<file path="config.mk">
export PLATFORM = ihp-sg13g2
export DESIGN_NAME = uart_serial_tx
export DESIGN_NICKNAME = d
export VERILOG_FILES = /design/src/rtl/uart_pkg.sv /design/src/rtl/uart_tx_fifo.sv /design/src/rtl/uart_serial_tx.sv
export SDC_FILE = /design/constraint.sdc
export NUM_CORES = 1
export LEC_CHECK = 0
export BUFFER_PORTS_ARGS = -buffer_cell sg13g2_buf_2
export CAP_MARGIN = 10
export CELL_PAD_IN_SITES_DETAIL_PLACEMENT = 0
export CELL_PAD_IN_SITES_GLOBAL_PLACEMENT = 1
export CORE_MARGIN = 35
export CORE_UTILIZATION = 40
export DETAILED_ROUTE_END_ITERATION = 6
export GPL_ROUTABILITY_DRIVEN = 0
export PLACE_DENSITY_LB_ADDON = 0.1
export REMOVE_ABC_BUFFERS = 1
export SLEW_MARGIN = 20
export SYNTH_ARGS = -nofsm -noshare
export SYNTH_HDL_FRONTEND = slang
export SYNTH_SLANG_ARGS = --single-unit
</file>
<file path="constraint.sdc">
create_clock -name clk -period 1.7 [get_ports clk]
set_input_delay 0.085 -clock clk [delete_from_list [all_inputs] [get_ports clk]]
set_output_delay 0.085 -clock clk [all_outputs]
set_load 0.1 [all_outputs]
</file>
<file path="src/rtl/uart_pkg.sv">
`default_nettype none
// ============================================================================
// Module   : uart_pkg
// Purpose  : Shared UART register map, parity modes and TX state encoding.
// Revision : 1.0 - initial release
// ============================================================================
package uart_pkg;

    localparam logic [3:0] ADDR_PARITY = 4'b0101;
    localparam logic [3:0] ADDR_STOP   = 4'b0110;

    typedef enum logic [1:0] {
        PAR_NONE = 2'd0,
        PAR_EVEN = 2'd1,
        PAR_ODD  = 2'd2
    } parity_mode_t;

    typedef enum logic [2:0] {
        IDLE   = 3'd0,
        START  = 3'd1,
        DATA   = 3'd2,
        PARITY = 3'd3,
        STOP1  = 3'd4,
        STOP2  = 3'd5
    } tx_state_t;

    // Register encoding: 00/01 none, 10 even, 11 odd.
    function automatic parity_mode_t decode_parity(input logic [1:0] sel);
        case (sel)
            2'b10:   return PAR_EVEN;
            2'b11:   return PAR_ODD;
            default: return PAR_NONE;
        endcase
    endfunction

endpackage
`default_nettype wire

</file>
<file path="src/rtl/uart_tx_fifo.sv">
`default_nettype none
// ============================================================================
// Module   : uart_tx_fifo
// Purpose  : Synchronous FIFO for the UART transmitter; a pop frees a slot
//            for a same-cycle push even when full. DEPTH must be a power of 2.
// Revision : 1.0 - initial release
// ============================================================================
module uart_tx_fifo #(
    parameter int unsigned DEPTH = 4,
    parameter int unsigned WIDTH = 8
) (
    input  logic             clk,
    input  logic             rst,
    input  logic             push,
    input  logic [WIDTH-1:0] push_data,
    input  logic             pop,
    output logic [WIDTH-1:0] pop_data,
    output logic             full,
    output logic             empty
);

    localparam int unsigned AW = $clog2(DEPTH);

    logic [WIDTH-1:0] r_mem [DEPTH];
    logic [AW:0]      r_wr_ptr;
    logic [AW:0]      r_rd_ptr;
    logic             w_do_push;
    logic             w_do_pop;

    assign empty     = (r_wr_ptr == r_rd_ptr);
    assign full      = (r_wr_ptr[AW] != r_rd_ptr[AW]) &&
                       (r_wr_ptr[AW-1:0] == r_rd_ptr[AW-1:0]);
    assign w_do_pop  = pop && !empty;
    assign w_do_push = push && (!full || w_do_pop);
    assign pop_data  = r_mem[r_rd_ptr[AW-1:0]];

    always_ff @(posedge clk) begin
        if (rst) begin
            r_wr_ptr <= '0;
            r_rd_ptr <= '0;
        end else begin
            if (w_do_push) r_wr_ptr <= r_wr_ptr + 1'b1;
            if (w_do_pop)  r_rd_ptr <= r_rd_ptr + 1'b1;
        end
    end

    always_ff @(posedge clk) begin
        if (w_do_push) r_mem[r_wr_ptr[AW-1:0]] <= push_data;
    end

endmodule
`default_nettype wire

</file>
<file path="src/rtl/uart_serial_tx.sv">
`default_nettype none
// ============================================================================
// Module   : uart_serial_tx
// Purpose  : UART transmitter: start, 8 data bits LSB first, optional parity,
//            1 or 2 stop bits. Define UART_TX_FIFO_EN for a FIFO_DEPTH-entry
//            TX FIFO instead of the single holding register.
// Revision : 1.0 - initial release
// ============================================================================
module uart_serial_tx
    import uart_pkg::*;
#(
    parameter int unsigned CLKS_PER_BIT = 16,
    parameter int unsigned FIFO_DEPTH   = 4
) (
    input  logic       clk,
    input  logic       rst,
    input  logic [7:0] in_data,
    input  logic       in_valid,
    output logic       in_ready,
    input  logic       c_valid,
    input  logic [3:0] c_addr,
    input  logic [7:0] c_data,
    output logic       c_ready,
    output logic       out,
    output logic       busy
);

    localparam int unsigned      CNT_W    = $clog2(CLKS_PER_BIT);
    localparam logic [CNT_W-1:0] CNT_LAST = CNT_W'(CLKS_PER_BIT - 1);

    tx_state_t    r_state;
    logic [CNT_W-1:0] r_cnt;
    logic [2:0]   r_idx;
    logic [7:0]   r_shift;
    logic         r_par_bit;
    logic         r_par_en_sh;
    logic         r_stop2_sh;
    parity_mode_t r_par_mode;
    logic         r_stop2;
    logic         r_out;

    logic       w_bit_done;
    logic       w_frame_end;
    logic       w_avail;
    logic [7:0] w_byte;
    logic       w_start;
    logic       w_pending;
    logic       w_cfg_wr;
    logic       w_unused_bits;

    assign w_bit_done  = (r_cnt == CNT_LAST);
    assign w_frame_end = w_bit_done &&
                         ((r_state == STOP1 && !r_stop2_sh) || r_state == STOP2);
    // A new frame starts from IDLE or seamlessly from the last stop bit.
    assign w_start     = w_avail && (r_state == IDLE || w_frame_end);
    assign busy        = (r_state != IDLE) || w_pending;
    assign c_ready     = !busy;
    assign w_cfg_wr    = c_valid && c_ready;
    assign out         = r_out;
    assign w_unused_bits = &{1'b0, c_data[7:2], FIFO_DEPTH[0]};

`ifdef UART_TX_FIFO_EN
    logic       w_fifo_empty;
    logic       w_fifo_full;
    logic [7:0] w_fifo_head;
    logic       w_pop;
    logic       w_push;

    // An empty FIFO is bypassed so an idle line starts on the next cycle.
    assign w_avail   = !w_fifo_empty || in_valid;
    assign w_byte    = w_fifo_empty ? in_data : w_fifo_head;
    assign w_pop     = w_start && !w_fifo_empty;
    assign w_push    = in_valid && in_ready && !(w_start && w_fifo_empty);
    assign in_ready  = !w_fifo_full || w_pop;
    assign w_pending = !w_fifo_empty;

    uart_tx_fifo #(
        .DEPTH (FIFO_DEPTH),
        .WIDTH (8)
    ) u_fifo (
        .clk       (clk),
        .rst       (rst),
        .push      (w_push),
        .push_data (in_data),
        .pop       (w_pop),
        .pop_data  (w_fifo_head),
        .full      (w_fifo_full),
        .empty     (w_fifo_empty)
    );
`else
    logic [7:0] r_hold;
    logic       r_hold_full;

    // An empty holding register is bypassed so an idle line starts next cycle.
    assign w_avail   = r_hold_full || in_valid;
    assign w_byte    = r_hold_full ? r_hold : in_data;
    assign in_ready  = !r_hold_full;
    assign w_pending = r_hold_full;

    always_ff @(posedge clk) begin
        if (rst) begin
            r_hold      <= '0;
            r_hold_full <= 1'b0;
        end else if (w_start && r_hold_full) begin
            r_hold_full <= 1'b0;
        end else if (in_valid && !r_hold_full && !w_start) begin
            r_hold      <= in_data;
            r_hold_full <= 1'b1;
        end
    end
`endif

    always_ff @(posedge clk) begin
        if (rst) begin
            r_state     <= IDLE;
            r_cnt       <= '0;
            r_idx       <= '0;
            r_shift     <= '0;
            r_par_bit   <= 1'b0;
            r_par_en_sh <= 1'b0;
            r_stop2_sh  <= 1'b0;
            r_par_mode  <= PAR_NONE;
            r_stop2     <= 1'b0;
            r_out       <= 1'b1;
        end else begin
            if (w_cfg_wr) begin
                if (c_addr == ADDR_PARITY)    r_par_mode <= decode_parity(c_data[1:0]);
                else if (c_addr == ADDR_STOP) r_stop2    <= c_data[0];
            end

            // Byte, parity and frame format are all frozen at START entry.
            if (w_start) begin
                r_state     <= START;
                r_cnt       <= '0;
                r_idx       <= '0;
                r_shift     <= w_byte;
                r_par_bit   <= (^w_byte) ^ (r_par_mode == PAR_ODD);
                r_par_en_sh <= (r_par_mode != PAR_NONE);
                r_stop2_sh  <= r_stop2;
                r_out       <= 1'b0;
            end else if (r_state != IDLE) begin
                if (!w_bit_done) begin
                    r_cnt <= r_cnt + 1'b1;
                end else begin
                    r_cnt <= '0;
                    case (r_state)
                        START: begin
                            r_state <= DATA;
                            r_out   <= r_shift[0];
                        end
                        DATA: begin
                            if (r_idx == 3'd7) begin
                                r_state <= r_par_en_sh ? PARITY : STOP1;
                                r_out   <= r_par_en_sh ? r_par_bit : 1'b1;
                            end else begin
                                r_idx <= r_idx + 3'd1;
                                r_out <= r_shift[r_idx + 3'd1];
                            end
                        end
                        PARITY: begin
                            r_state <= STOP1;
                            r_out   <= 1'b1;
                        end
                        STOP1: begin
                            r_state <= r_stop2_sh ? STOP2 : IDLE;
                            r_out   <= 1'b1;
                        end
                        default: begin
                            r_state <= IDLE;
                            r_out   <= 1'b1;
                        end
                    endcase
                end
            end
        end
    end

endmodule
`default_nettype wire

</file>
<file path="ihp-sg13g2_excerpts/config.mk">
# Some lines of ihp-sg13g2/config.mk
# The design's config.mk overrides what is set with ?=.
export DONT_USE_CELLS += \
sg13g2_lgcp_1 \
sg13g2_sighold \
sg13g2_slgcp_1 \
sg13g2_dfrbp_2
export MIN_ROUTING_LAYER    ?= Metal2
export MAX_ROUTING_LAYER    ?= Metal5
</file>
<file path="ihp-sg13g2_excerpts/tech.lef">
# Some lines of ihp-sg13g2/lef/sg13g2_tech.lef
LAYER Metal2
  TYPE ROUTING ;
  DIRECTION VERTICAL ;
  PITCH 0.48 ;
  WIDTH 0.20 ;
END Metal2
LAYER Metal3
  TYPE ROUTING ;
  DIRECTION HORIZONTAL ;
  PITCH 0.42 ;
  WIDTH 0.20 ;
END Metal3
LAYER Metal4
  TYPE ROUTING ;
  DIRECTION VERTICAL ;
  PITCH 0.48 ;
  WIDTH 0.20 ;
END Metal4
LAYER Metal5
  TYPE ROUTING ;
  DIRECTION HORIZONTAL ;
  PITCH 0.42 ;
  WIDTH 0.20 ;
END Metal5
# Some lines of ihp-sg13g2/lef/sg13g2_stdcell.lef
SITE CoreSite
  CLASS CORE ;
  SIZE 0.48 BY 3.78 ;
END CoreSite
</file>
<file path="ihp-sg13g2_excerpts/setRC.tcl">
# Some lines of ihp-sg13g2/setRC.tcl
# kohm/um and pF/um, for estimates until the routed wires are extracted.
set_layer_rc -layer Metal2 -resistance 2.53519E-03 -capacitance 1.69121E-04
set_layer_rc -layer Metal3 -resistance 1.54329E-03 -capacitance 1.82832E-04
set_layer_rc -layer Metal4 -resistance 6.31424E-04 -capacitance 1.66454E-04
set_layer_rc -layer Metal5 -resistance 6.84051E-04 -capacitance 8.57431E-05
set_wire_rc -signal -resistance 2.07259E-03 -capacitance 1.73072E-04
set_wire_rc -clock -resistance 2.48603E-03 -capacitance 1.44812E-04
</file>
<file path="ihp-sg13g2_excerpts/cells.lib">
/* An excerpt, not the whole library; the values are those that the flow read. It holds, for a
   selection of cell families, the type with the most total area after synthesis of the first run.
   Some cells of the worst setup path after layout of the first run are included. Delay tables are
   given for some arcs of that path. The other tables are samples, cut to their first index points.
   Other cells, attributes and tables are omitted. */
/* ihp-sg13g2/lib/sg13g2_stdcell_typ_1p20V_25C.lib */
library (sg13g2_stdcell_typ_1p20V_25C) {
  delay_model : table_lookup;
  capacitive_load_unit (1,pf);
  leakage_power_unit : "1pW";
  time_unit : "1ns";
  voltage_unit : "1V";
  input_threshold_pct_fall : 50;
  input_threshold_pct_rise : 50;
  nom_temperature : 25;
  nom_voltage : 1.2;
  output_threshold_pct_fall : 50;
  output_threshold_pct_rise : 50;
  slew_lower_threshold_pct_fall : 20;
  slew_lower_threshold_pct_rise : 20;
  slew_upper_threshold_pct_fall : 80;
  slew_upper_threshold_pct_rise : 80;
  operating_conditions (sg13g2_stdcell_typ_1p20V_25C) {
    process : 1;
    temperature : 25;
    voltage : 1.2;
  }
  lu_table_template (TIMING_DELAY_7x7ds1) {
    variable_1 : input_net_transition;
    variable_2 : total_output_net_capacitance;
  }
  power_lut_template (passive_POWER_7x1ds1) {
    variable_1 : input_transition_time;
  }
  cell (sg13g2_a21oi_1) {
    area : 9.072;
    pin (Y) {
      direction : "output";
      function : "!((A1*A2)+B1)";
      max_capacitance : 0.3;
      timing () {
        related_pin : "A2";
        timing_sense : negative_unate;
        timing_type : combinational;
        cell_rise (TIMING_DELAY_7x7ds1) {
          index_1 ("0.0186, 0.0966, 0.174, 0.3294, 0.6408, 1.263, 2.5074");
          index_2 ("0.001, 0.0234, 0.039, 0.0648, 0.108, 0.18, 0.3");
          values ( \
            "0.0549455, 0.186451, 0.276798, 0.42621, 0.675843, 1.09195, 1.7847", \
            "0.0831245, 0.219637, 0.310125, 0.459486, 0.709508, 1.12567, 1.81979", \
            "0.100136, 0.247476, 0.338835, 0.488364, 0.738427, 1.15533, 1.84734", \
            "0.12236, 0.296557, 0.393826, 0.546295, 0.796906, 1.21322, 1.90683", \
            "0.149599, 0.375366, 0.487611, 0.654506, 0.914106, 1.33362, 2.02739", \
            "0.180584, 0.486707, 0.627909, 0.826543, 1.11728, 1.56075, 2.26428", \
            "0.221985, 0.635455, 0.826465, 1.08257, 1.43728, 1.94731, 2.70578" \
          );
        }
      }
    }
    pin (A1) {
      direction : "input";
      capacitance : 0.00301392;
    }
    pin (A2) {
      direction : "input";
      capacitance : 0.00304949;
    }
    pin (B1) {
      direction : "input";
      capacitance : 0.00287829;
    }
  }
  cell (sg13g2_dfrbpq_1) {
    area : 48.9888;
    cell_leakage_power : 510.516;
    pin (Q) {
      direction : "output";
      function : "IQ";
      max_capacitance : 0.3;
    }
    pin (CLK) {
      direction : "input";
      capacitance : 0.00276968;
      internal_power () {
        rise_power (passive_POWER_7x1ds1) {
          index_1 ("0.0186, 0.0966, 0.174");
          values ( \
            "0.0110468, 0.0106605, 0.0106869" \
          );
        }
      }
    }
    pin (D) {
      direction : "input";
      capacitance : 0.00141962;
    }
    pin (RESET_B) {
      direction : "input";
      capacitance : 0.00508666;
    }
    ff (IQ,IQN) {
      clear : "RESET_B'";
      clocked_on : "CLK";
      next_state : "D";
    }
  }
  cell (sg13g2_mux2_1) {
    area : 18.144;
    cell_leakage_power : 246.339;
    pin (X) {
      direction : "output";
      function : "(!S*A0)+(S*A1)";
      max_capacitance : 0.3;
    }
    pin (A0) {
      direction : "input";
      capacitance : 0.00278055;
    }
    pin (A1) {
      direction : "input";
      capacitance : 0.00288461;
    }
    pin (S) {
      direction : "input";
      capacitance : 0.00505031;
    }
  }
  cell (sg13g2_nand2_1) {
    area : 7.2576;
    pin (Y) {
      direction : "output";
      function : "!(A*B)";
      max_capacitance : 0.3;
      timing () {
        related_pin : "B";
        timing_sense : negative_unate;
        timing_type : combinational;
        cell_fall (TIMING_DELAY_7x7ds1) {
          index_1 ("0.0186, 0.0966, 0.174, 0.3294, 0.6408, 1.263, 2.5074");
          index_2 ("0.001, 0.0234, 0.039, 0.0648, 0.108, 0.18, 0.3");
          values ( \
            "0.0350609, 0.128175, 0.191859, 0.297118, 0.473446, 0.766725, 1.25585", \
            "0.0596944, 0.16506, 0.229528, 0.335047, 0.5114, 0.805367, 1.2942", \
            "0.0739712, 0.196359, 0.264002, 0.370969, 0.547623, 0.84148, 1.33094", \
            "0.0923331, 0.247586, 0.323694, 0.43819, 0.618674, 0.913244, 1.40263", \
            "0.116725, 0.327295, 0.421046, 0.55329, 0.750662, 1.05624, 1.54838", \
            "0.151386, 0.445147, 0.56843, 0.735453, 0.970356, 1.31214, 1.83084", \
            "0.202186, 0.606791, 0.781096, 1.00635, 1.30755, 1.72415, 2.31785" \
          );
        }
      }
    }
    pin (A) {
      direction : "input";
      capacitance : 0.00288593;
    }
    pin (B) {
      direction : "input";
      capacitance : 0.00297812;
    }
  }
  cell (sg13g2_nor2_1) {
    area : 7.2576;
    cell_leakage_power : 82.9235;
    pin (Y) {
      direction : "output";
      function : "!(A+B)";
      max_capacitance : 0.3;
      timing () {
        related_pin : "A";
        timing_sense : negative_unate;
        timing_type : combinational;
        cell_rise (TIMING_DELAY_7x7ds1) {
          index_1 ("0.0186, 0.0966, 0.174, 0.3294, 0.6408, 1.263, 2.5074");
          index_2 ("0.001, 0.0234, 0.039, 0.0648, 0.108, 0.18, 0.3");
          values ( \
            "0.0419479, 0.172917, 0.262696, 0.410879, 0.65908, 1.07259, 1.76256", \
            "0.0656106, 0.20404, 0.294121, 0.442904, 0.691418, 1.10509, 1.79543", \
            "0.078468, 0.231196, 0.322426, 0.471306, 0.720053, 1.13415, 1.82326", \
            "0.0942048, 0.278964, 0.376611, 0.528871, 0.778382, 1.19248, 1.88214", \
            "0.113173, 0.354733, 0.468592, 0.635964, 0.89528, 1.31255, 2.0027", \
            "0.138483, 0.462657, 0.607311, 0.806095, 1.09842, 1.54006, 2.23976", \
            "0.171975, 0.607649, 0.801928, 1.06065, 1.41535, 1.92632, 2.68189" \
          );
        }
      }
    }
    pin (A) {
      direction : "input";
      capacitance : 0.00304068;
    }
    pin (B) {
      direction : "input";
      capacitance : 0.00291906;
    }
  }
  cell (sg13g2_xnor2_1) {
    area : 14.5152;
    cell_leakage_power : 194.767;
    pin (Y) {
      direction : "output";
      function : "!(A^B)";
      max_capacitance : 0.3;
    }
    pin (A) {
      direction : "input";
      capacitance : 0.00562179;
    }
    pin (B) {
      direction : "input";
      capacitance : 0.00508831;
    }
  }
}
</file>
# Word-level counts from Yosys, hierarchy flattened
# Cells that the tools add are included.
# Widths: inputs -> output; s select.
[totals]
reg_bits = 34
latchBits = 0
ram_bits = 0
rom_bits = 0
in_bits = 24
output_inout_bits = 4
mem_count = 0
[classes]
add_sub_neg = 2
n_mul = 0
div = 0
n_lt_le_gt_ge = 1
eq_ne = 14
shift = 0
mux = 18
bitwise_logic = 4
n_reduce_logical = 30
[ops]
columns = ["cell", "count"]
rows = [
  ["$pmux 3 s4", 1],
  ["$eq 3x3->1 const B", 3],
  ["$mux 1", 9],
  ["$mux 3", 3],
  ["$reduce_and 3->1", 3],
  ["$eq 4x3->1 const B", 2],
  ["$mux 8", 1],
  ["$reduce_xor 8->1", 1],
  ["$logic_and 1x1->1", 7],
  ["$eq 2x2->1 const B", 3],
  ["$eq 3x2->1 const B", 2],
  ["$reduce_and 2->1", 3],
  ["$reduce_bool 2->1", 3],
  ["$add 4x1->4 const B", 1],
  ["$eq 4x4->1 const B", 1],
  ["$logic_not 1->1", 4],
  ["$logic_or 1x1->1", 4],
  ["$lt 3x4->1 const B", 1],
  ["$mux 4", 1],
  ["$pmux 2 s2", 1],
  ["$reduce_and 4->1", 1],
  ["$reduce_or 2->1", 2],
  ["$add 3x1->3 const B", 1],
  ["$bmux 1 s3", 1],
  ["other kinds (8)", 10],
]

# Depth between registers and ports, before layout
# Gate-level depths: netlist of the first run.
[depth]
ltp_word = 9
mapped_depth = 8
ltp_nobuf = 7

# Least setup slack after synthesis of the first run
# OpenSTA, ideal clock, no wires.
[synth_timing]
path_type = "register to register"
startpoint = "register r_hold_full"
endpoint = "register r_stop2"
setup_ns = 0.117
arrival_time_ns = 1.651
required_ns = 1.583
path_slack_ns = -0.068
path_stages_with_launch = 8
n_path_buf = 0
synth_period_minus_slack_ns = 1.768
path_cell_list = "dfrbpq_1 inv_2 nand2_2 inv_2 nand4_1 nor3_2 mux2_1 and2_1"
[synth_between]
elab_chain_len = 4
[synth_lines]
columns = ["item", "line_no", "rtl"]
rows = [
  ["from (decl)", "uart_serial_tx.sv:92", "logic r_hold_full;"],
  ["from (signal assigned)", "uart_serial_tx.sv:103", "r_hold_full <= 1'b0;"],
  ["from (signal assigned)", "uart_serial_tx.sv:105", "r_hold_full <= 1'b0;"],
  ["from (signal assigned)", "uart_serial_tx.sv:108", "r_hold_full <= 1'b1;"],
  ["$logic_or 1x1->1", "uart_serial_tx.sv:56", "assign busy = (r_state != IDLE) || w_pending;"],
  ["named net busy", "uart_serial_tx.sv:25", "output logic busy"],
  ["$logic_not 1->1", "uart_serial_tx.sv:57", "assign c_ready = !busy;"],
  ["named net c_ready", "uart_serial_tx.sv:23", "output logic c_ready,"],
  ["$logic_and 1x1->1", "uart_serial_tx.sv:58", "assign w_cfg_wr = c_valid && c_ready;"],
  ["$reduce_and 3->1 (no line)", "-", ""],
  ["to (signal assigned)", "uart_serial_tx.sv:128", "else if (c_addr == ADDR_STOP) r_stop2 <= c_data[0];"],
  ["to (decl)", "uart_serial_tx.sv:39", "logic r_stop2;"],
]
# The timed path passes the listed nets, and every way through them passes these cells.
# A chain may end at the register's enable or synchronous reset.

# Final worst setup path of the first run
[layout_timing]
startpoint = "register r_cnt[2]"
endpoint = "register r_shift[6]"
[layout_between]
elab_chain_len = 4
[layout_lines]
columns = ["item", "line_no", "rtl"]
rows = [
  ["from (decl)", "uart_serial_tx.sv:32", "logic [CNT_W-1:0] r_cnt;"],
  ["from (signal assigned)", "uart_serial_tx.sv:143", "r_cnt <= r_cnt + 1'b1;"],
  ["$eq 4x4->1", "uart_serial_tx.sv:51", "assign w_bit_done = (r_cnt == CNT_LAST);"],
  ["$logic_and 1x1->1", "uart_serial_tx.sv:52", "assign w_frame_end = w_bit_done &&"],
  ["$logic_or 1x1->1", "uart_serial_tx.sv:55", "assign w_start = w_avail && (r_state == IDLE || w_frame_end);"],
  ["$logic_and 1x1->1", "uart_serial_tx.sv:55", ""],
  ["to (signal assigned)", "uart_serial_tx.sv:136", "r_shift <= w_byte;"],
  ["to (decl)", "uart_serial_tx.sv:34", "logic [7:0] r_shift;"],
]
# No other way between the ends.

# Cells and area after synthesis of the first run, for the excerpt's cell types
[synth_cells_by_type]
columns = ["cell_type", "count", "total_area_um2"]
rows = [
  ["dfrbpq_1", 34, 1665.6],
  ["mux2_1", 23, 417.3],
  ["nor2_1", 28, 203.2],
  ["xnor2_1", 14, 203.2],
  ["nand2_1", 14, 101.6],
  ["a21oi_1", 11, 99.8],
  ["types not in the excerpt (25)", 93, 916.2],
  ["total", 217, 3607.0],
]

# Worst setup path after layout of the first run, arc by arc
# With extracted wires. A load is pins plus wire; the timer also models wire resistance, so a delay can differ from the table's value at that load.
[layout_launch]
path_type = "register to register"
launch_clock_arrival_ns = 0.2245
[layout_path_arcs]
columns = ["cell_type", "pins", "edges", "wire_delay_in_ns", "input_slew_ns", "fanout", "load_cap_pF", "cell_delay_ns", "out_arrival_ns"]
rows = [
  ["dfrbpq_1", "CLK->Q", "rise->rise", 0.0000, 0.0391, 4, 0.0187, 0.2179, 0.4425],
  ["and4_1", "D->X", "rise->rise", 0.0001, 0.0837, 3, 0.0211, 0.2375, 0.6800],
  ["nand3_1", "B->Y", "rise->fall", 0.0003, 0.1089, 2, 0.0085, 0.1307, 0.8110],
  ["a21oi_1", "A2->Y", "fall->rise", 0.0001, 0.1038, 3, 0.0172, 0.1841, 0.9952],
  ["nand2_1", "B->Y", "rise->fall", 0.0001, 0.1682, 2, 0.0066, 0.1031, 1.0984],
  ["buf_1", "A->X", "fall->fall", 0.0000, 0.0641, 5, 0.0304, 0.1435, 1.2419],
  ["buf_1", "A->X", "fall->fall", 0.0002, 0.1001, 8, 0.0346, 0.1679, 1.4100],
  ["nor2_1", "A->Y", "fall->rise", 0.0006, 0.1128, 1, 0.0066, 0.1039, 1.5145],
  ["nor3_1", "C->Y", "rise->fall", 0.0001, 0.0788, 1, 0.0030, 0.0479, 1.5625],
]
[layout_path_end]
arrival_time_ns = 1.5625
required_ns = 1.8049
path_slack_ns = 0.2424

==> flow_summary.yaml, run 1 <==
run_status:
  status: "finished, final reports clean"
clock_tree:
  cts_root_buf: "buf_4"
  post_cts_resized: 0
  cts.sinks: 34
  hold_buffers: 0
  clk_pin_slew_ns: 0.04
  post_cts.repair.setup_buffers: 0
  cts_tree: "done"
  cts_buffer_depth: 2
  clk-insertion-delay-late_ns: 0.23
  cts.htree.levels: 3
  cts_buffers: 9
yosys:
  synthTopCellsByCount: "dfrbpq_1, nor2_1, mux2_1"
  synth_top_cell_area_share_pct: 46.2
  synth_top_area_cell: "dfrbpq_1"
  ys_types: 31
  synthCells: 217
  syn_area_per_cell_sq_um: 16.6
  ys.flop_type: "dfrbpq_1"
  synth-warning-count: 1
  netlist_area_sq_um: 3610
  yosys_register_bits: 34
  seq_area_frac_synth_pct: 46.2
  yosys-top-cells-area: "dfrbpq_1, mux2_1, nor2_1"
  yosysMostFrequentCell: "dfrbpq_1"
die:
  io_pins: 28
  die_w_microns: 165
  tap_cells: 0
  core_region_area_sq_um: 8580
  rows: 24
  initial_utilization_pct: 42.0
  die-area_sq_um: 27200
  fp.dieH_microns: 165
drt:
  vias: 1540
  first_pass_iters: 4
  ant_nets: 0
  first_iter_violations: 57
  wire_per_inst_microns: 21.2
  drc: 0
  vias_per_cell: 5.29
  drt_wl_total_mm: 6.16
timing:
  period_share_pct: 85.7
  maxSlewViolCount: 0
  fmax_mhz: 686
  finClkSkew_ns: 0.00630
  maxSlewHeadroom_pct: 88.8
  finalSetupViolCount: 0
  tightest_slew_ns: 0.281
  rsz0062_at_grt: "no"
  tns_ns: 0
  fin_crit_ns: 1.46
  drv_fanout: 0
  final_hold_viol_count: 0
  final.setup.worst_slack_ns: 0.242
critical_path:
  path_max_fanout: 8
  worstSetupStartpointType: "flop"
  worst_ep_arrival_time_ns: 1.56
  required_ns: 1.80
  end_kind: "flop"
  worstSetupPathType: "reg2reg"
global_routing:
  overflow: 0
  grt_usage_pct: 3.33
  grt_max_degree: 9
  grt_pass1_vias: 1694
  antenna_found_initial: 0
  grt_pass1_wl_mm: 9.85
power_and_ir_drop:
  ir_drop_mv: 2.31
  p_int_mw: 1.44
  powerDensity_nw_per_um2: 426
  switching_share_pct: 19.8
  p_clk_share_pct: 22.8
  netSwitchingPower_mw: 0.355
  leakage_nw: 284
  combinationalPowerShare_pct: 12.8
  seqPwrFrac_pct: 64.4
placement:
  place_hpwl_mm: 4.80
  place_ws_ns: 0.275
  io_buffers: 21
layout:
  final_nets: 311
  syn_to_final_growth_pct: 16.4
  diodes: 0
  drive_above_1_share_pct: 13.4
worst_hold_path:
  min_path_type: "in2reg"
job:
  maxCapViolCount: 0
-- cell type report --
cell class	instances	area (sq um)
clock buffer	9	131
clock inverter	6	32.7
fill	533	4380
inverter	13	74.4
multi-input combinational	161	1770
sequential	34	1670
tie	34	247
timing repair buffer	34	285
-- final timing paths --
path / slack, ns / depth (start not counted) / endpoint / from
worst max-delay path: 0.24 / 8 / r_shift[6] / r_cnt[2]
worst min-delay path: 0.05 / 3 / r_par_mode[0] / c_data[1]
worst max register to register: 0.24 / 8 / r_shift[6] / r_cnt[2]
worst min register to register: 0.29 / 2 / r_stop2_sh / r_stop2
-- cell families (layout without fill, tap and decap cells) --
family / Yosys count / after routing / share of synthesized area, %
and+or+nand+nor: 99 / 99 / 24.8
other: 1 / 34 / 0.201
AOI/OAI and AO/OA: 23 / 23 / 6.13
muxes: 23 / 23 / 11.6
buffers and inverters: 21 / 62 / 4.68
DFF: 34 / 34 / 46.2
xor gates and xnor gates: 16 / 16 / 6.44
-- power by group through the flow --
stage | Sequential (mW) | Clock, mW | Combinational [mW]
2_1_floorplan | 1.17 | 0 | 0.158
3_3_place_gp | 1.17 | 0 | 0.228
3_5_place_dp | 1.17 | 0 | 0.229
4_1_cts | 1.15 | 0.424 | 0.230
5_1_grt | 1.16 | 0.458 | 0.251
6_report | 1.15 | 0.408 | 0.230
-- flip-flops by register name (all words and copies together) (netlist names) --
signal and flops:
r_hold 8, r_shift 8, r_cnt 4, r_idx 3, r_state 3, r_par_mode 2, out 1, r_hold_full 1
r_par_bit 1, r_par_en_sh 1, r_stop2 1, r_stop2_sh 1
-- critical path: stages, from the launching register on --
cell      delay (ns)
dfrbpq_1        0.22
and4_1          0.24
nand3_1         0.13
a21oi_1         0.18
nand2_1         0.10
buf_1           0.14
buf_1           0.17
nor2_1          0.10
nor3_1          0.05
-- per-stage QoR --
stage | utilization (%) | std cells | area, sq um | hold WS, ns | total power, mW
finish | 49.0 | 291 | 4200 | 0.0494 | 1.79
global route | 49.0 | 291 | 4200 | 0.0333 | 1.87
CTS | 49.0 | 291 | 4200 | 0.0394 | 1.81
floorplan | - | 242 | 3750 | 0.138 | 1.33
global placement | 47.1 | 276 | 4040 | 0.282 | 1.39
detailed placement | 47.1 | 276 | 4040 | 0.283 | 1.40
-- layer usage --
| layer | vias to the layer above | global-route usage [%] | routed length (microns) | part of all wire, % |
|---|---|---|---|---|
| Metal4 | 0 | 0 | 56 | 0.91 |
| Metal5 | - | 0 | 0 | 0 |
| Metal1 | 866 | - | - | - |
| Metal2 | 664 | 7.38 | 3050 | 49 |
| Metal3 | 10 | 6.04 | 3060 | 50 |
-- cells in the final DEF (no fill, tap or decap) --
| cell | count |
|---|---|
| inv_2 | 2 |
| o21ai_1 | 8 |
| nand4_1 | 2 |
| a22oi_1 | 2 |
| a21o_1 | 1 |
| or2_1 | 1 |
| and2_1 | 9 |
| buf_1 | 13 |
| xnor2_1 | 14 |
| xor2_1 | 2 |
| a221oi_1 | 1 |
| a21oi_1 | 11 |
| dfrbpq_1 | 34 |
| nor3_2 | 5 |
| nor4_1 | 1 |
| mux2_1 | 23 |
| buf_4 | 9 |
| nand3_1 | 8 |
| or4_1 | 1 |
| or2_2 | 1 |
| nor3_1 | 14 |
| nand2b_1 | 4 |
| and4_1 | 2 |
| nand2_2 | 1 |
| nor2b_1 | 5 |
| nor2_1 | 28 |
| inv_1 | 17 |
| nand2_1 | 14 |
| tiehi | 34 |
| nand3b_1 | 3 |
| buf_2 | 21 |
No activity file was read; power rests on OpenSTA's default activity.
==> inputs of run 2 (changes only) <==
--- a/config.mk
+++ b/config.mk
@@ -11,8 +11,10 @@
 export CELL_PAD_IN_SITES_GLOBAL_PLACEMENT = 1
 export CORE_MARGIN = 35
 export CORE_UTILIZATION = 40
+export CTS_CLUSTER_DIAMETER = 40
 export DETAILED_ROUTE_END_ITERATION = 6
 export GPL_ROUTABILITY_DRIVEN = 0
+export GPL_TIMING_DRIVEN = 0
 export PLACE_DENSITY_LB_ADDON = 0.1
 export REMOVE_ABC_BUFFERS = 1
 export SLEW_MARGIN = 20
==> flow_summary.yaml, run 2 (synthesis gave the netlist of run 1 again) <==
run_status:
  status: "finished, final reports clean"
layout:
  top_regs: "r_hold x8, r_shift x8, r_cnt x4"
  drive_above_1_share_pct: 14.8
  diodes: 0
  syn_to_final_growth_pct: 16.8
  final_cells: 291
  mostFrequentLayoutCells: "dfrbpq_1, tiehi, nor2_1"
  final_util_pct: 49.1
  nFillCells: 525
  final_nets: 311
drt:
  wire_per_inst_microns: 21.7
  ant_nets: 0
  first_iter_violations: 33
  drc: 0
  vias: 1542
  drt_wl_total_mm: 6.32
  first_pass_iters: 4
  vias_per_cell: 5.30
  wirelength_metal2_mm: 3.12
  metal3_length_mm: 3.13
  metal4_length_microns: 65
clock_tree:
  cts_buffers: 9
  hold_buffers: 0
  clk-insertion-delay-late_ns: 0.23
  cts.htree.levels: 3
  cts_tree: "done"
  clk_pin_slew_ns: 0.04
  cts.sinks: 34
  cts_buffer_depth: 2
  cts_root_buf: "buf_4"
power_and_ir_drop:
  ir_drop_mv: 2.74
  leakage_nw: 286
  powerDensity_nw_per_um2: 425
placement:
  dp_cells: 277
  io_buffers: 21
  place_hpwl_mm: 4.96
timing:
  finClkSkew_ns: 0.00638
  period_share_pct: 90.8
  tns_ns: 0
  maxSlewViolCount: 0
  finalSetupViolCount: 0
  drv_fanout: 0
  rsz0062_at_grt: "no"
  fmax_mhz: 648
  fin_crit_ns: 1.54
  tightest_slew_ns: 0.431
  maxSlewHeadroom_pct: 82.8
  final_hold_viol_count: 0
global_routing:
  grt_max_degree: 9
  grt_pass1_wl_mm: 10.1
  grt_usage_pct: 3.41
  overflow: 0
  antenna_found_initial: 0
  grt_pass1_vias: 1646
die:
  tap_cells: 0
  core_region_area_sq_um: 8580
  rows: 24
  die-area_sq_um: 27200
  io_pins: 28
  initial_utilization_pct: 42.0
  fp.dieH_microns: 165
  die_w_microns: 165
critical_path:
  reg2reg_depth: 9
  reg2reg_slack_ns: 0.16
  end_kind: "flop"
  required_ns: 1.80
  r2r_end: "r_par_bit"
  worstSetupPathType: "reg2reg"
  path_max_fanout: 8
  worst_ep_arrival_time_ns: 1.64
  timing.critical_path.to: "r_par_bit"
  timing.rr.start: "r_hold_full"
  crit_path_start: "r_hold_full"
  worstSetupStartpointType: "flop"
worst_hold_path:
  min_path_type: "in2reg"
job:
  maxCapViolCount: 0
-- run 2: cell count changes in the layout (fill, tap and decap cells not counted) --
| cell | previous run | this run |
|---|---|---|
| buf_4 | 9 | 10 |
| buf_1 | 13 | 9 |
| buf_2 | 21 | 24 |
-- run 2: how the worst min path moves through the flow --
stage / start / to / slack [ns] / cells after the start
global placement: r_par_bit / r_par_bit / 0.28 / 2
finish: c_data[1] / r_par_mode[1] / 0.05 / 3
global route: c_data[0] / r_par_mode[1] / 0.04 / 3
detailed placement: c_data[1] / r_par_mode[1] / 0.28 / 3
CTS: c_data[1] / r_par_mode[1] / 0.04 / 3
floorplan: rst / r_par_mode[0] / 0.14 / 1
-- run 2: layout make-up --
cell class | count | area (sq um) | area share (%)
multi-input combinational | 161 | 1770 | 41.9
clock buffer | 9 | 131 | 3.10
clock inverter | 6 | 32.7 | 0.775
inverter | 13 | 74.4 | 1.77
tie | 34 | 247 | 5.86
timing repair buffer | 34 | 298 | 7.06
sequential | 34 | 1670 | 39.5
-- run 2: timing repair --
item	4_1_cts	5_1_grt
gates resized for setup	2	3
cloned	0	0
endpoints found under the setup margin	9	8
endpoints found under the hold margin	0	0
setup buffers	0	0
-- run 2: through the flow --
stage               area, sq um  hold slack (ns)  total power [mW]  worst slack (ns)
global route               4210           0.0365              1.87            0.0333
global placement           3940            0.284              1.39            -0.130
finish                     4210           0.0530              1.79             0.156
CTS                        4210           0.0430              1.81            0.0391
floorplan                  3750            0.138              1.33            -0.258
detailed placement         4040            0.284              1.40           -0.0820
-- run 2: routing by layer --
layer   vias up  share of wire (%)  GRT usage [%]
Metal3       14                 50           6.08
Metal5        -                  0              0
Metal2      655                 49           7.73
Metal1      873                  -              -
Metal4        0                1.0              0
-- run 2: critical path, stage by stage (launching register included) --
cell      delay, ns
dfrbpq_1       0.17
buf_1          0.17
buf_2          0.20
inv_2          0.11
a221oi_1       0.15
buf_1          0.18
buf_2          0.17
nand3b_1       0.10
mux2_1         0.13
o21ai_1        0.04
-- run 2: power by group --
part / switching, mW / internal (mW) / total, mW
Combinational: 0.135 / 0.0996 / 0.235
Sequential: 0.0164 / 1.13 / 1.15
Clock: 0.199 / 0.204 / 0.403
==> inputs of run 3 (changes only) <==
--- a/config.mk
+++ b/config.mk
@@ -7,10 +7,10 @@
 export LEC_CHECK = 0
 export BUFFER_PORTS_ARGS = -buffer_cell sg13g2_buf_2
 export CAP_MARGIN = 10
-export CELL_PAD_IN_SITES_DETAIL_PLACEMENT = 0
+export CELL_PAD_IN_SITES_DETAIL_PLACEMENT = 1
 export CELL_PAD_IN_SITES_GLOBAL_PLACEMENT = 1
 export CORE_MARGIN = 35
-export CORE_UTILIZATION = 40
+export CORE_UTILIZATION = 30
 export CTS_CLUSTER_DIAMETER = 40
 export DETAILED_ROUTE_END_ITERATION = 6
 export GPL_ROUTABILITY_DRIVEN = 0
==> flow_summary.yaml, run 3 (synthesis gave the netlist of run 1 again) <==
timing:
  maxSlewViolCount: 0
  rsz0062_at_grt: "no"
  finalSetupViolCount: 0
  drv_fanout: 0
  final_hold_viol_count: 0
  finClkSkew_ns: 0.00604
  fmax_mhz: 689
  tightest_slew_ns: 0.416
  hold_ws_ns: 0.0590
  period_share_pct: 85.4
  maxSlewHeadroom_pct: 83.4
  fin_crit_ns: 1.45
global_routing:
  overflow: 0
  grt_max_degree: 9
  grt_pass1_vias: 1772
  grt_usage_pct: 3.17
  antenna_found_initial: 0
  grt_pass1_wl_mm: 11.1
critical_path:
  path_max_fanout: 8
  worstSetupStartpointType: "flop"
  crit_path_cell_trace: "and4_1 > nand3_1 > a21oi_1 > nand2_1 > buf_1 > nand2_1 > buf_2 > nor3_1"
  reg2reg_slack_ns: 0.25
  cp_common_cell: "nand2_1"
  path_buf_inv: 2
  worstSetupPathType: "reg2reg"
  reg2reg_depth: 8
  required_ns: 1.81
  r2r_end: "r_cnt[0]"
  slowest_stage: "and4_1"
  worst_ep_arrival_time_ns: 1.56
  timing.rr.start: "r_cnt[2]"
  max_stage_delay_ns: 0.24
  end_kind: "flop"
  cpLargestDelayFamily: "simple AND/OR/NAND/NOR gates"
drt:
  drt_wl_total_mm: 6.92
  ant_nets: 0
  wire_per_inst_microns: 23.7
  top_layer_used: "Metal3"
  vias_per_cell: 5.16
  wirelength_metal2_mm: 3.59
  metal3_length_mm: 3.33
  metal4_length_microns: 0
  first_pass_iters: 3
  first_iter_violations: 30
  vias: 1508
  drc: 0
die:
  die-area_sq_um: 32300
  io_pins: 28
  initial_utilization_pct: 31.1
  fp.dieH_microns: 180
  rows: 28
  tap_cells: 0
  core_region_area_sq_um: 11600
  die_w_microns: 180
clock_tree:
  post_cts.repair.setup_buffers: 0
  cts_buffer_depth: 2
  cts_root_buf: "buf_4"
  cts.sinks: 34
  cts_buffers: 9
  post_cts_resized: 0
  cts.htree.levels: 3
  cts_tree: "done"
  hold_buffers: 0
  clk_pin_slew_ns: 0.04
  clk-insertion-delay-late_ns: 0.23
power_and_ir_drop:
  powerDensity_nw_per_um2: 427
  ir_drop_mv: 2.27
  leakage_nw: 450
  finalPower_mw: 1.80
placement:
  io_buffers: 21
  place_hpwl_mm: 5.47
  dp_cells: 277
run_status:
  status: "finished, final reports clean"
job:
  maxCapViolCount: 0
layout:
  drive_above_1_share_pct: 13.7
  mostFrequentLayoutCells: "dfrbpq_1, tiehi, nor2_1"
  top_regs: "r_hold x8, r_shift x8, r_cnt x4"
  final_nets: 312
  syn_to_final_growth_pct: 16.7
  final_cells: 292
  final_util_pct: 36.3
  diodes: 0
  nFillCells: 845
worst_hold_path:
  hp-start: "c_data[1]"
  hold_depth: 3
  min_path_type: "in2reg"
  min_to: "r_par_mode[1]"
run 3: changes by cell type in the layout (fill, tap and decap cells not counted):
cell	before	now
buf_1	9	13
buf_4	10	9
buf_2	24	22
run 3: worst max-delay path by stage:
stage | from | endpoint | slack, ns | cells past startpoint
floorplan | r_hold_full | r_stop2 | -0.26 | 7
global placement | r_hold_full | r_par_bit | -0.21 | 5
detailed placement | r_cnt[2] | r_cnt[0] | 0.16 | 8
CTS | r_cnt[2] | r_cnt[0] | 0.13 | 8
global route | r_cnt[2] | r_cnt[0] | 0.03 | 8
finish | r_cnt[2] | r_cnt[0] | 0.25 | 8
run 3: worst reg2reg max path, stage delays in order (launching register included):
cell	delay, ns
dfrbpq_1	0.22
and4_1	0.24
nand3_1	0.13
a21oi_1	0.18
nand2_1	0.11
buf_1	0.17
nand2_1	0.10
buf_2	0.14
nor3_1	0.06
run 3: stage by stage:
stage	setup TNS [ns]	setup WS, ns	cell area [sq um]
2_1_floorplan	-0.703	-0.258	3750
3_3_place_gp	-0.760	-0.211	3940
3_5_place_dp	0	0.158	4040
4_1_cts	0	0.134	4210
5_1_grt	0	0.0292	4210
6_report	0	0.248	4210
run 3: metal layers:
metal   track usage [%]  vias to the layer above
Metal1                -                      872
Metal2             7.33                      636
Metal3             5.52                        0
Metal4                0                        0
Metal5                0                        -
run 3: layout make-up:
type / instances / area, sq um / share of cell area (%)
timing repair buffer: 35 / 294 / 6.98
inverter: 13 / 74.4 / 1.77
sequential: 34 / 1670 / 39.6
multi-input combinational: 161 / 1770 / 41.9
clock inverter: 6 / 32.7 / 0.776
tie: 34 / 247 / 5.86
clock buffer: 9 / 131 / 3.10
run 3: power breakdown:
part / internal [mW] / switching (mW)
clock: 0.205 / 0.206
combinational: 0.0979 / 0.137
sequential: 1.13 / 0.0169
